[config.mk]
export PLATFORM = ihp-sg13g2
export DESIGN_NAME = if_fetch_unit_flat
export DESIGN_NICKNAME = d
export VERILOG_FILES = /design/src/rtl/if_fetch_unit_if.sv /design/src/rtl/if_fetch_unit.sv /design/src/flat_wrapper.sv
export SDC_FILE = /design/constraint.sdc
export NUM_CORES = 1
export LEC_CHECK = 0
export ABC_AREA = 1
export ABC_CLOCK_PERIOD_IN_PS = 4300
export BUFFER_PORTS_ARGS = -buffer_cell sg13g2_buf_2
export CORE_MARGIN = 20
export CORE_UTILIZATION = 50
export DETAILED_ROUTE_END_ITERATION = 6
export GPL_TIMING_DRIVEN = 0
export PLACE_DENSITY = 0.76
export SYNTH_ARGS = -nofsm -noshare
export SYNTH_HDL_FRONTEND = slang
export SYNTH_SLANG_ARGS = --single-unit
export TNS_END_PERCENT = 10
[constraint.sdc]
create_clock -name clk -period 4.3 [get_ports clk]
set_input_delay 0.43 -clock clk [delete_from_list [all_inputs] [get_ports clk]]
set_output_delay 0.43 -clock clk [all_outputs]
set_load 0.03 [all_outputs]
[src/rtl/if_fetch_unit_if.sv]
// Instruction-cache request/response bus between the fetch stage and the I-cache.
interface if_fetch_unit_if;
    logic        imem_read;
    logic [31:0] imem_address;
    logic [31:0] imem_readdata;
    logic        imem_busywait;

    // Fetch stage side: issues the read, receives data and busywait.
    modport master (
        output imem_read,
        output imem_address,
        input  imem_readdata,
        input  imem_busywait
    );

    // I-cache side.
    modport slave (
        input  imem_read,
        input  imem_address,
        output imem_readdata,
        output imem_busywait
    );
endinterface

[src/rtl/if_fetch_unit.sv]
// PC register and instruction-fetch stage feeding the IF/ID pipeline register.
//
// Handshake: the I-cache word is valid when imem_read=1 and imem_busywait=0.
// Toward IF/ID, an instruction counts as delivered in a cycle where
// busywait_out=0. IF/ID latches it on that rising edge. Every other cycle
// presents BUBBLE, or the held buffer while stalled in HOLD.
//
// FETCH   : reading the cache at pc.
// HOLD    : a hit arrived while stalled. The word is buffered so the cache is
//           not re-read.
// DISCARD : a redirect arrived mid-miss. The miss cannot be aborted, so the
//           returned word is thrown away and the PC jumps afterwards.
module if_fetch_unit #(
    parameter logic [31:0] RESET_PC = 32'h0000_0000,
    parameter logic [31:0] BUBBLE   = 32'h0000_0000
) (
    input  logic                   clk,
    input  logic                   reset,
    input  logic                   stall,
    input  logic                   branch_jump_signal,
    input  logic [31:0]            branch_target,
    if_fetch_unit_if.master        imem,
    output logic [31:0]            pc_out,
    output logic [31:0]            pc_4_out,
    output logic [31:0]            instruction_out,
    output logic                   busywait_out,
    output logic [1:0]             state_dbg
);

    typedef enum logic [1:0] {
        S_FETCH   = 2'd0,
        S_HOLD    = 2'd1,
        S_DISCARD = 2'd2
    } state_t;

    state_t      state_q, state_d;
    logic [31:0] pc_q, pc_d;
    logic [31:0] redir_q, redir_d;
    logic [31:0] buf_q, buf_d;

    logic [31:0] target;
    logic [31:0] pc_plus4;

    assign target   = {branch_target[31:2], 2'b00};
    assign pc_plus4 = pc_q + 32'd4;

    // State register with synchronous reset.
    always_ff @(posedge clk) begin
        if (reset) begin
            state_q <= S_FETCH;
            pc_q    <= RESET_PC;
            redir_q <= 32'h0000_0000;
            buf_q   <= 32'h0000_0000;
        end else begin
            state_q <= state_d;
            pc_q    <= pc_d;
            redir_q <= redir_d;
            buf_q   <= buf_d;
        end
    end

    // Next-state, next-PC, redirect and buffer selection. A branch always beats a stall.
    always_comb begin
        state_d = state_q;
        pc_d    = pc_q;
        redir_d = redir_q;
        buf_d   = buf_q;
        unique case (state_q)
            S_FETCH: begin
                if (imem.imem_busywait) begin
                    if (branch_jump_signal) begin
                        redir_d = target;
                        state_d = S_DISCARD;
                    end
                end else if (branch_jump_signal) begin
                    pc_d = target;
                end else if (stall) begin
                    buf_d   = imem.imem_readdata;
                    state_d = S_HOLD;
                end else begin
                    pc_d = pc_plus4;
                end
            end
            S_HOLD: begin
                if (branch_jump_signal) begin
                    pc_d    = target;
                    state_d = S_FETCH;
                end else if (!stall) begin
                    pc_d    = pc_plus4;
                    state_d = S_FETCH;
                end
            end
            S_DISCARD: begin
                if (branch_jump_signal) begin
                    redir_d = target;
                end
                if (!imem.imem_busywait) begin
                    pc_d    = branch_jump_signal ? target : redir_q;
                    state_d = S_FETCH;
                end
            end
            default: begin
                state_d = S_FETCH;
            end
        endcase
    end

    // Outputs. Reset forces an idle bus and a bubble. Only an undisturbed hit or a released HOLD delivers.
    always_comb begin
        imem.imem_read  = 1'b0;
        busywait_out    = 1'b1;
        instruction_out = BUBBLE;
        if (!reset) begin
            unique case (state_q)
                S_FETCH: begin
                    imem.imem_read = 1'b1;
                    if (!imem.imem_busywait && !branch_jump_signal && !stall) begin
                        busywait_out    = 1'b0;
                        instruction_out = imem.imem_readdata;
                    end
                end
                S_HOLD: begin
                    busywait_out    = stall;
                    instruction_out = buf_q;
                end
                S_DISCARD: begin
                    imem.imem_read = 1'b1;
                end
                default: begin
                    imem.imem_read = 1'b0;
                end
            endcase
        end
    end

    assign imem.imem_address = pc_q;
    assign pc_out            = pc_q;
    assign pc_4_out          = pc_plus4;
    assign state_dbg         = state_q;

endmodule

[src/flat_wrapper.sv]
// flat-port wrapper written by rule: the top's interface ports become plain ports
module if_fetch_unit_flat 
#(
    parameter logic [31:0] RESET_PC = 32'h0000_0000,
    parameter logic [31:0] BUBBLE   = 32'h0000_0000
)
  (clk, reset, stall, branch_jump_signal, branch_target, pc_out, pc_4_out, instruction_out, busywait_out, state_dbg, imem_imem_read, imem_imem_address, imem_imem_readdata, imem_imem_busywait);
  if_fetch_unit_if imem_i ();
  input  logic clk;
  input  logic reset;
  input  logic stall;
  input  logic branch_jump_signal;
  input  logic [31:0] branch_target;
  output logic [31:0] pc_out;
  output logic [31:0] pc_4_out;
  output logic [31:0] instruction_out;
  output logic busywait_out;
  output logic [1:0] state_dbg;
  output wire logic [$bits(imem_i.imem_read)-1:0] imem_imem_read;
  output wire logic [$bits(imem_i.imem_address)-1:0] imem_imem_address;
  input wire logic [$bits(imem_i.imem_readdata)-1:0] imem_imem_readdata;
  input wire logic [$bits(imem_i.imem_busywait)-1:0] imem_imem_busywait;
  assign imem_imem_read = imem_i.imem_read;
  assign imem_imem_address = imem_i.imem_address;
  assign imem_i.imem_readdata = imem_imem_readdata;
  assign imem_i.imem_busywait = imem_imem_busywait;
  if_fetch_unit #(.RESET_PC(RESET_PC), .BUBBLE(BUBBLE)) u_core (.clk(clk), .reset(reset), .stall(stall), .branch_jump_signal(branch_jump_signal), .branch_target(branch_target), .imem(imem_i), .pc_out(pc_out), .pc_4_out(pc_4_out), .instruction_out(instruction_out), .busywait_out(busywait_out), .state_dbg(state_dbg));
endmodule
# After elaboration in Yosys (flattened, before gate mapping)
# Cells that the tools add are included.
# op_classes
addsub,1
eq_ne,9
muxes,24
bitwise_logic,2
reduce_logical,13
# op_table
op,count
2-to-1 mux 32 bit,8
case mux 32 bit (2 select lines),2
case mux 32 bit (3 select lines),1
adder 32 x 3 -> 32 bit (second input constant),1
2-to-1 mux 2 bit,7
!= test 3 bit (second input constant),4
!= test 2 bit (second input constant),3
case mux 2 bit (3 select lines),1
AND reduction 5 bit,1
2-to-1 mux 1 bit,4
AND reduction 4 bit,1
logical NOT 1 bit,3
AND reduction 3 bit,1
nonzero test 3 bit,1
equality test 2 x 1 -> 1 bit (second input constant),1
equality test 2 bit (second input constant),1
logical AND 1 bit,2
logical NOT 2 bit,1
NOT 1 bit,2
case mux 1 bit (2 select lines),1
AND reduction 2 bit,1
nonzero test 2 bit,1
OR reduction 2 bit,1
# totals
reg_bits,98
inputBits,69
out_inout_bits,132
word_cells,53

# Logic depth before layout (Yosys ltp)
# Gate-level depths: netlist of run 1.
# logic_depth
ltp_word,6
depth_mapped,13

# Least setup slack after synthesis of run 1
# No wires, ideal clock.
# synth_path
path_kind,reg-to-output
from,register u_core.pc_q[3] (netlist: u_core.imem.imem_address[3])
to,output port pc_4_out[27]
t_arrival_ns,1.745
path_slack_ns,2.125
stages_incl_launch_ff,10
path_buffers,0
cell_sequence,dfrbpq_1 -> nand2_2 -> nor3_2 -> nand4_1 -> nor3_2 -> nand3_1 -> nor3_2 -> nand3_1 -> nor3_2 -> xnor2_1
# synth_via
elab_chain_cells,1
# synth_rtl
item,line,rtl
from (decl),if_fetch_unit.sv:37,"logic [31:0] pc_q, pc_d;"
from (signal assigned),if_fetch_unit.sv:56,pc_q <= pc_d;
adder 32 x 3 -> 32 bit,if_fetch_unit.sv:45,assign pc_plus4 = pc_q + 32'd4;
to (decl),flat_wrapper.sv:15,output logic [31:0] pc_4_out;
# Every way passes these cells.

# Worst setup path in the final report of run 1
# layout_path
from,register u_core.pc_q[2] (netlist: u_core.imem.imem_address[2])
to,output port pc_4_out[29]
# Same word-level chain as after synthesis.

==> flow_summary.ini, run 1 <==
[outcome]
status = finished with violations
violations = fanout limit

[sta]
fin_crit_sh_pct = 68.4
rsz0062_at_grt = false
worst_slew_pin_slew_ps = 406
relSlewSlack_pct = 83.8
hold_viol_final = 0
fmaxAchievable_mhz = 340
setup_viol = 0
min_period_ps = 2940
drv_fanout = 1
holdWs_ps = 285
slew_viol_final = 0
finalSetupTns_ps = 0
finClkSkew_ps = 3.86

[drt]
dr_total_vias = 5982
drt-total-wl_mm = 27.4
vias_per_cell = 5.55
drt-initial-drc-count = 316
ant_nets = 0
drc = 0
wl_per_cell_um = 25.5
first_pass_iters = 5

[cts]
cts_setup_buffers = 0
htreeDepth = 4
cts-root-buf = buf_8
clock_latency_ps = 300
cts_buffer_depth = 2
ctsResizeCount = 0
clk_pin_slew_ps = 30
holdBufCountCts = 0
numCtsBuffers = 17
cts_sinks = 98
cts_tree = done

[synthesis]
synth_cell_types = 25
yosys.area.top_type = dfrbpq_1
seq_area_frac_synth_pct = 48.0
netlist_instances = 702
netlist_top_cells_area = dfrbpq_1 (48%), a21oi_1 (7.4%), a22oi_1 (6.6%)
ys_seq_elements = 98
yosys_warnings = 1
netlist.area_leader.share_pct = 48.0
syn_area_um2 = 10000
avgSynthCellArea_um2 = 14.2

[final_layout]
drive_gt1_share_pct = 20.7
multiInputGateArea_um2 = 4000
fillers = 1000
diodes = 0
regArea_um2 = 4800
area_delta_synth_final_pct = 36.9
nets = 1135

[floorplan]
die_width_um = 181
ioPinCount = 201
tap_cells = 0
die_h_um = 181
core_area_um2 = 19200
num_rows = 36
start_util_pct = 52.1
die-area_um2 = 32900

[min_path]
hold_class = reg -> reg
holdCritStartpoint = u_core.redir_q[1]
whs_path_depth = 2

[critical_path]
critPathKind = reg -> out
worstPathRequired_ps = 3870
critPathMaxFanout = 5
end_kind = primary output
cp-start-kind = register
r2r_start = u_core.imem.imem_address[2]
crit_start = u_core.imem.imem_address[2]
cp.arrival_ps = 2510
reg2reg_depth = 12

[job]
drv_cap = 0

[grt]
grt.total_usage_pct = 11.0
grt_pass1_vias = 5937
antenna_found_initial = 0
grt-ovfl-total = 0
grt_pass1_wl_mm = 41.3
grt_start_max_net_pins = 17

[power_and_ir_drop]
leakage_nw = 416
peakVddDrop_v = 0.00220
powerDensity_nw_per_um2 = 186

[place]
dp_hpwl_mm = 22.8
numPortBuffers = 197
globalplace.congestion = 0.575
metrics by stage:
stage | instance area [um2] | std cells | setup slack, ps | power (W) | utilization (%)
after floorplan | 10700 | 799 | 2120 | 0.00155 | -
after global placement | 12500 | 996 | 1810 | 0.00168 | 65.0
after detailed placement | 12900 | 1047 | 1710 | 0.00170 | 67.0
after CTS | 13700 | 1078 | 1350 | 0.00255 | 71.3
after global routing | 13700 | 1078 | 1100 | 0.00262 | 71.3
final | 13700 | 1078 | 1360 | 0.00254 | 71.3
synthesized netlist by cell type, drive strengths merged:
library cell,n
xor2,1
nand3b,1
a22oi,61
inv,102
nand2b,3
dfrbpq,98
and3,2
and2,4
nor3,10
tiehi,1
a221oi,34
a21oi,83
nand2,51
nand3,12
nor4,1
o21ai,58
nor2,69
nor2b,3
xnor2,18
buf,87
nand4,3
sequential cells by signal, indices dropped and copies added, names as in the netlist:
name and count:
u_core.redir_q 32, u_core.buf_q 32, u_core.imem.imem_address 32, u_core.state_dbg 2
power breakdown:
part / switching (W) / total, W / internal, W
sequential: 0.0000308 / 0.00134 / 0.00131
clock: 0.000283 / 0.000849 / 0.000566
combinational: 0.000236 / 0.000354 / 0.000119
total: 0.000549 / 0.00254 / 0.00199
metal layers:
metal	up-vias	wire [um]	share of wire [%]	global-route usage (%)
Metal1	3083	-	-	-
Metal2	2740	14100	51	27.9
Metal3	159	12400	45	17.4
Metal4	0	990	3.6	0
Metal5	-	0	0	0
cells by family after synthesis:
| group | count (synthesis) | synth area share, % |
|---|---|---|
| AOI/OAI and AO/OA | 236 | 24.4 |
| xor gates and xnor gates | 19 | 2.76 |
| buffers and inverters | 189 | 11.9 |
| DFF | 98 | 48.0 |
| other | 1 | 0.0726 |
| and+or+nand+nor | 159 | 12.8 |
layout make-up:
class	count	share of cell area (%)
plain buffers	87	4.63
clock inverters	14	0.557
multi-input cells	414	29.2
clock buffers	17	5.48
flip-flops and latches	98	35.1
repair buffers	248	15.8
tie cells	98	5.20
inverters	102	4.06
critical path: stages, from the launching register on:
cell	delay [ps]
dfrbpq_1	270
nand2_2	120
inv_1	60
nand2_1	90
nor3_1	250
nand4_1	260
nor3_1	390
nand3_1	150
nor3_1	190
nand3_1	150
xnor2_1	130
buf_2	150
final timing paths:
check / end / slack (ps)
hold reg to reg: u_core.redir_q[1] / 280
setup reg to reg: u_core.imem.imem_address[29] / 1970
setup / recovery: pc_4_out[29] / 1360
hold / removal: u_core.redir_q[1] / 280
placed cells by master, fill, tap and decap left out, types with 6 or more instances in the layout:
cell type  synthesis  layout
buf_2              1     198
buf_1             86     137
inv_1            102     116
dfrbpq_1          98      98
tiehi              1      98
a21oi_1           82      82
nor2_1            69      69
a22oi_1           61      61
o21ai_1           58      58
nand2_1           48      48
a221oi_1          34      34
xnor2_1           18      18
buf_16             0      16
nand3_1           12      12
nor3_1             6       6
Note: power is estimated with default switching activity, not from simulation.
==> run 2: changes to the inputs <==
- ABC_AREA: 1 -> 0
- ABC_CLOCK_PERIOD_IN_PS: 4300 -> 2860
- PLACE_DENSITY: 0.76 -> 0.75
- clock period: 4.3 -> 2.86 ns (I/O delays scaled with it)
==> flow_summary.ini, run 2 <==
[power_and_ir_drop]
power_frac_clock_pct = 34.4
power_switching_share_pct = 21.2
power_w = 0.00375
p_int_w = 0.00296
seqPwrFrac_pct = 52.5
leakage_nw = 476
p_comb_share_pct = 13.1
powerDensity_nw_per_um2 = 252
p_switching_w = 0.000796
peakVddDrop_v = 0.00573

[final_layout]
drive_gt1_share_pct = 18.7
area_delta_synth_final_pct = 33.8
diodes = 0
final_cell_mix = buf_2 (201), buf_1 (168), nand2_1 (152)
final_common_cell = buf_2
nets = 1247

[sta]
hold_viol_final = 0
min_period_ps = 2580
finalSetupTns_ps = 0
layout_setup_ws_ps = 280
rsz0062_at_grt = false
relSlewSlack_pct = 81.8
fmaxAchievable_mhz = 388
drv_fanout = 1
finClkSkew_ps = 3.85
slew_viol_final = 0
setup_viol = 0
worst_slew_pin_slew_ps = 457
fin_crit_sh_pct = 90.2

[synthesis]
netlist_instances = 804
netlist.area_leader.share_pct = 43.1
ys_seq_elements = 98
synth_comb_area_leader = simple AND/OR/NAND/NOR gates
synth_common_cells = nand2_1 (152), buf_1 (106), dfrbpq_1 (98)
netlist_top_cells_area = dfrbpq_1 (43%), nand2_1 (9.9%), buf_1 (6.9%)
synth_top_flop_cell = dfrbpq_1
yosys.area.top_type = dfrbpq_1
seq_area_frac_synth_pct = 43.1
muxShareOfSynthArea_pct = 0.652
avgSynthCellArea_um2 = 13.8
synth_compound_area_share_pct = 17.2
synth.most_common_cell = nand2_1
synthSimpleGateAreaFrac_pct = 26.9
synth_xor_area_share_pct = 3.65
synth_cell_types = 29
syn_area_um2 = 11100
yosys_warnings = 1

[drt]
metal4_length_mm = 1.84
metal3_length_mm = 15.4
dr_total_vias = 6932
first_pass_iters = 5
drt-total-wl_mm = 33.3
metal2_length_mm = 16.0
drc = 0
ant_nets = 0
wl_per_cell_um = 28.0
vias_per_cell = 5.83
drt-initial-drc-count = 440

[grt]
grt_pass1_wl_mm = 49.4
grt.total_usage_pct = 12.4
antenna_found_initial = 0
grt_start_max_net_pins = 17
grt_pass1_vias = 6787
grt-ovfl-total = 0

[job]
drv_cap = 0

[place]
dpl_worst_slack_ps = 636
globalplace.congestion = 0.575
dp_hpwl_mm = 27.4
numPortBuffers = 196

[cts]
holdBufCountCts = 0
cts_tree = done
clk_pin_slew_ps = 30
ctsResizeCount = 0
clock_latency_ps = 300
cts_setup_buffers = 0
numCtsBuffers = 17
cts_sinks = 98
cts-root-buf = buf_8
cts_buffer_depth = 2
htreeDepth = 4

[floorplan]
die_h_um = 189
die_width_um = 189
die-area_um2 = 35800
start_util_pct = 52.1
num_rows = 38
ioPinCount = 201
tap_cells = 0
core_area_um2 = 21400

[critical_path]
end_kind = primary output
critPathKind = reg -> out
reg2reg_depth = 10
crit_buf_inv = 6
cp-start-kind = register
worstReg2RegEnd = u_core.imem.imem_address[30]
cp_slowest_cell = nand4_1
crit_chain = buf_4 -> nand4_1 -> buf_4 -> buf_1 -> nor4_2 -> buf_4 -> buf_1 -> nand4_1 -> nor2_1 -> xor2_1 -> buf_2
r2r_start = u_core.imem.imem_address[3]
crit_path_frequent_cell = buf_4
cp.arrival_ps = 2290
max_stage_delay_ps = 280
worstPathRequired_ps = 2570
r2r_setup_slack_ps = 880
critPathMaxFanout = 8
crit_family = buffers and inverters

[outcome]
violations = fanout limit
status = finished with violations

[min_path]
holdCritStartpoint = imem_imem_readdata[21]
hold_class = in -> reg
min_to = u_core.buf_q[21]
whs_path_depth = 3
## run 2: changes by cell type in the layout (fill, tap and decap cells not counted), moves of 12 or more
cell and change:
nand3_1 +16, buf_1 +31, inv_1 -88, nand2_1 +104, a221oi_1 -20, nor2b_1 +25, nor4_1 +12, o21ai_1 -13
## run 2: how the worst max path moves through the flow
stage,from,to,slack (ps),depth (start not counted)
floorplan,u_core.imem.imem_address[3],pc_4_out[30],1040,8
global route,u_core.imem.imem_address[3],pc_4_out[30],110,11
finish,u_core.imem.imem_address[3],pc_4_out[30],280,11
global placement,u_core.imem.imem_address[3],pc_4_out[30],960,9
detailed placement,u_core.imem.imem_address[3],pc_4_out[30],640,11
CTS,u_core.imem.imem_address[3],pc_4_out[30],300,11
## run 2: through the flow
step / hold WS, ps / utilization, % / cells / instance area (um2)
CTS: 139 / 69.7 / 1190 / 14900
finish: 162 / 69.7 / 1190 / 14900
detailed placement: 268 / 65.8 / 1159 / 14100
global route: 136 / 69.7 / 1190 / 14900
floorplan: 255 / - / 901 / 11800
global placement: 264 / 63.7 / 1097 / 13600
## run 2: tightest hold or removal path, stage by stage
cell,delay (ps)
buf_2,60
nand2_1,30
a21oi_1,50
## run 2: layout make-up
class	instances	area (um2)
fill	1130	6490
multi-input combinational	577	5390
sequential	98	4800
timing repair buffer	258	2230
buffer	114	858
clock buffer	17	749
tie	98	711
clock inverter	14	76.2
inverter	14	76.2
## run 2: cells by family (layout without fill, tap and decap cells)
group | count (synthesis) | after routing
buffers and inverters | 128 | 417
other | 1 | 98
muxes | 4 | 4
AOI/OAI and AO/OA | 191 | 191
DFF | 98 | 98
xor gates and xnor gates | 28 | 28
and+or+nand+nor | 354 | 354
## run 2: power by group through the flow
stage	logic (W)	clock network, W	registers (W)
after floorplan	0.000257	0	0.00200
after global placement	0.000455	0	0.00199
after detailed placement	0.000483	0	0.00199
after CTS	0.000486	0.00130	0.00197
after global routing	0.000530	0.00136	0.00198
final	0.000490	0.00129	0.00197
## run 2: per-layer routing
layer / up-vias / global-route usage [%] / share of wire (%)
Metal1: 3491 / - / -
Metal5: - / 0.0971 / 0.40
Metal2: 3164 / 29.7 / 48
Metal4: 13 / 0.783 / 5.5
Metal3: 264 / 20.2 / 46
==> run 3: changes to the inputs <==
- CORE_MARGIN: 20 -> 22
==> flow_summary.ini, run 3 (synthesis results as in run 2) <==
[outcome]
status = finished with violations
violations = fanout limit

[floorplan]
ioPinCount = 201
core_area_um2 = 21900
die_h_um = 193
start_util_pct = 50.7
die-area_um2 = 37300
tap_cells = 0
num_rows = 39
die_width_um = 193

[sta]
hold_viol_final = 0
fmaxAchievable_mhz = 390
setup_viol = 0
fin_crit_sh_pct = 89.5
relSlewSlack_pct = 82.4
holdWs_ps = 167
rsz0062_at_grt = false
finClkSkew_ps = 4.01
slew_viol_final = 0
min_period_ps = 2560
drv_fanout = 1
finalSetupTns_ps = 0
layout_setup_ws_ps = 299
worst_slew_pin_slew_ps = 442

[power_and_ir_drop]
p_int_w = 0.00295
powerDensity_nw_per_um2 = 252
p_comb_share_pct = 13.0
seqPwrFrac_pct = 52.6
peakVddDrop_v = 0.0201
power_switching_share_pct = 21.1
p_switching_w = 0.000789
power_frac_clock_pct = 34.4
leakage_nw = 511

[cts]
clock_latency_ps = 300
holdBufCountCts = 0
cts_tree = done
cts-root-buf = buf_8
numCtsBuffers = 17
cts_setup_buffers = 0
clk_pin_slew_ps = 30
cts_sinks = 98
ctsResizeCount = 0
htreeDepth = 4
cts_buffer_depth = 2

[critical_path]
cp-start-kind = register
critPathMaxFanout = 8
worstPathRequired_ps = 2570
cp.arrival_ps = 2280
critPathKind = reg -> out
end_kind = primary output

[drt]
dr_total_vias = 7083
vias_per_cell = 5.95
ant_nets = 0
first_pass_iters = 4
drc = 0
drt-initial-drc-count = 591
drt-total-wl_mm = 33.4
wl_per_cell_um = 28.0

[final_layout]
diodes = 0
drive_gt1_share_pct = 18.7
final_cells = 1190
nets = 1247
final_common_cell = buf_2
final_cell_mix = buf_2 (201), buf_1 (168), nand2_1 (152)
area_delta_synth_final_pct = 33.8
fillers = 1184

[place]
dp_hpwl_mm = 27.5
numPortBuffers = 196
globalplace.congestion = 0.604
dp_cells = 1159
dpl_worst_slack_ps = 629

[grt]
grt-ovfl-total = 0
grt_pass1_wl_mm = 49.2
antenna_found_initial = 0
grt_start_max_net_pins = 17
grt_pass1_vias = 6961
grt.total_usage_pct = 11.9

[min_path]
hold_class = in -> reg

[job]
drv_cap = 0
-- run 3: per-layer routing --
| layer | share of wire, % | track usage (%) | wire, um |
|---|---|---|---|
| Metal2 | 47 | 29.9 | 15500 |
| Metal5 | 0.23 | 0 | 78 |
| Metal3 | 45 | 18.6 | 15000 |
| Metal4 | 8.2 | 0.622 | 2740 |
-- run 3: stage by stage --
step,area (um2),total power (W),utilization [%]
after CTS,14900,0.00375,67.9
after global placement,13600,0.00244,62.1
after global routing,14900,0.00386,67.9
after detailed placement,14100,0.00247,64.1
after floorplan,11800,0.00226,-
final,14900,0.00374,67.9
-- run 3: critical path, stage by stage, from the launching register on --
cell	delay (ps)
dfrbpq_1	200
buf_4	120
nand4_1	110
buf_4	110
buf_1	160
nor4_2	260
buf_4	170
buf_1	180
nand4_1	280
nor2_1	130
xor2_1	130
buf_2	130
-- run 3: final cells by class --
type | count | area (um2) | area share (%)
multi-input cells | 577 | 5390 | 36.2
inverters | 14 | 76.2 | 0.512
plain buffers | 114 | 858 | 5.76
repair buffers | 258 | 2230 | 15.0
clock inverters | 14 | 76.2 | 0.512
tie cells | 98 | 711 | 4.78
flip-flops and latches | 98 | 4800 | 32.2
clock buffers | 17 | 749 | 5.03
-- run 3: power by group through the flow --
| stage | logic [W] | clock network, W | registers [W] |
|---|---|---|---|
| finish | 0.000488 | 0.00129 | 0.00197 |
| global route | 0.000530 | 0.00135 | 0.00197 |
| CTS | 0.000485 | 0.00130 | 0.00197 |
| detailed placement | 0.000483 | 0 | 0.00199 |
| global placement | 0.000455 | 0 | 0.00198 |
| floorplan | 0.000257 | 0 | 0.00200 |
-- run 3: path summary, 6_finish.rpt --
check	from	end	slack (ps)	cells after the start
setup / recovery	u_core.imem.imem_address[3]	pc_4_out[30]	300	11
setup reg to reg	u_core.imem.imem_address[3]	u_core.imem.imem_address[30]	900	10
hold reg to reg	u_core.redir_q[0]	u_core.redir_q[0]	280	1
hold / removal	imem_imem_readdata[4]	u_core.buf_q[4]	170	3
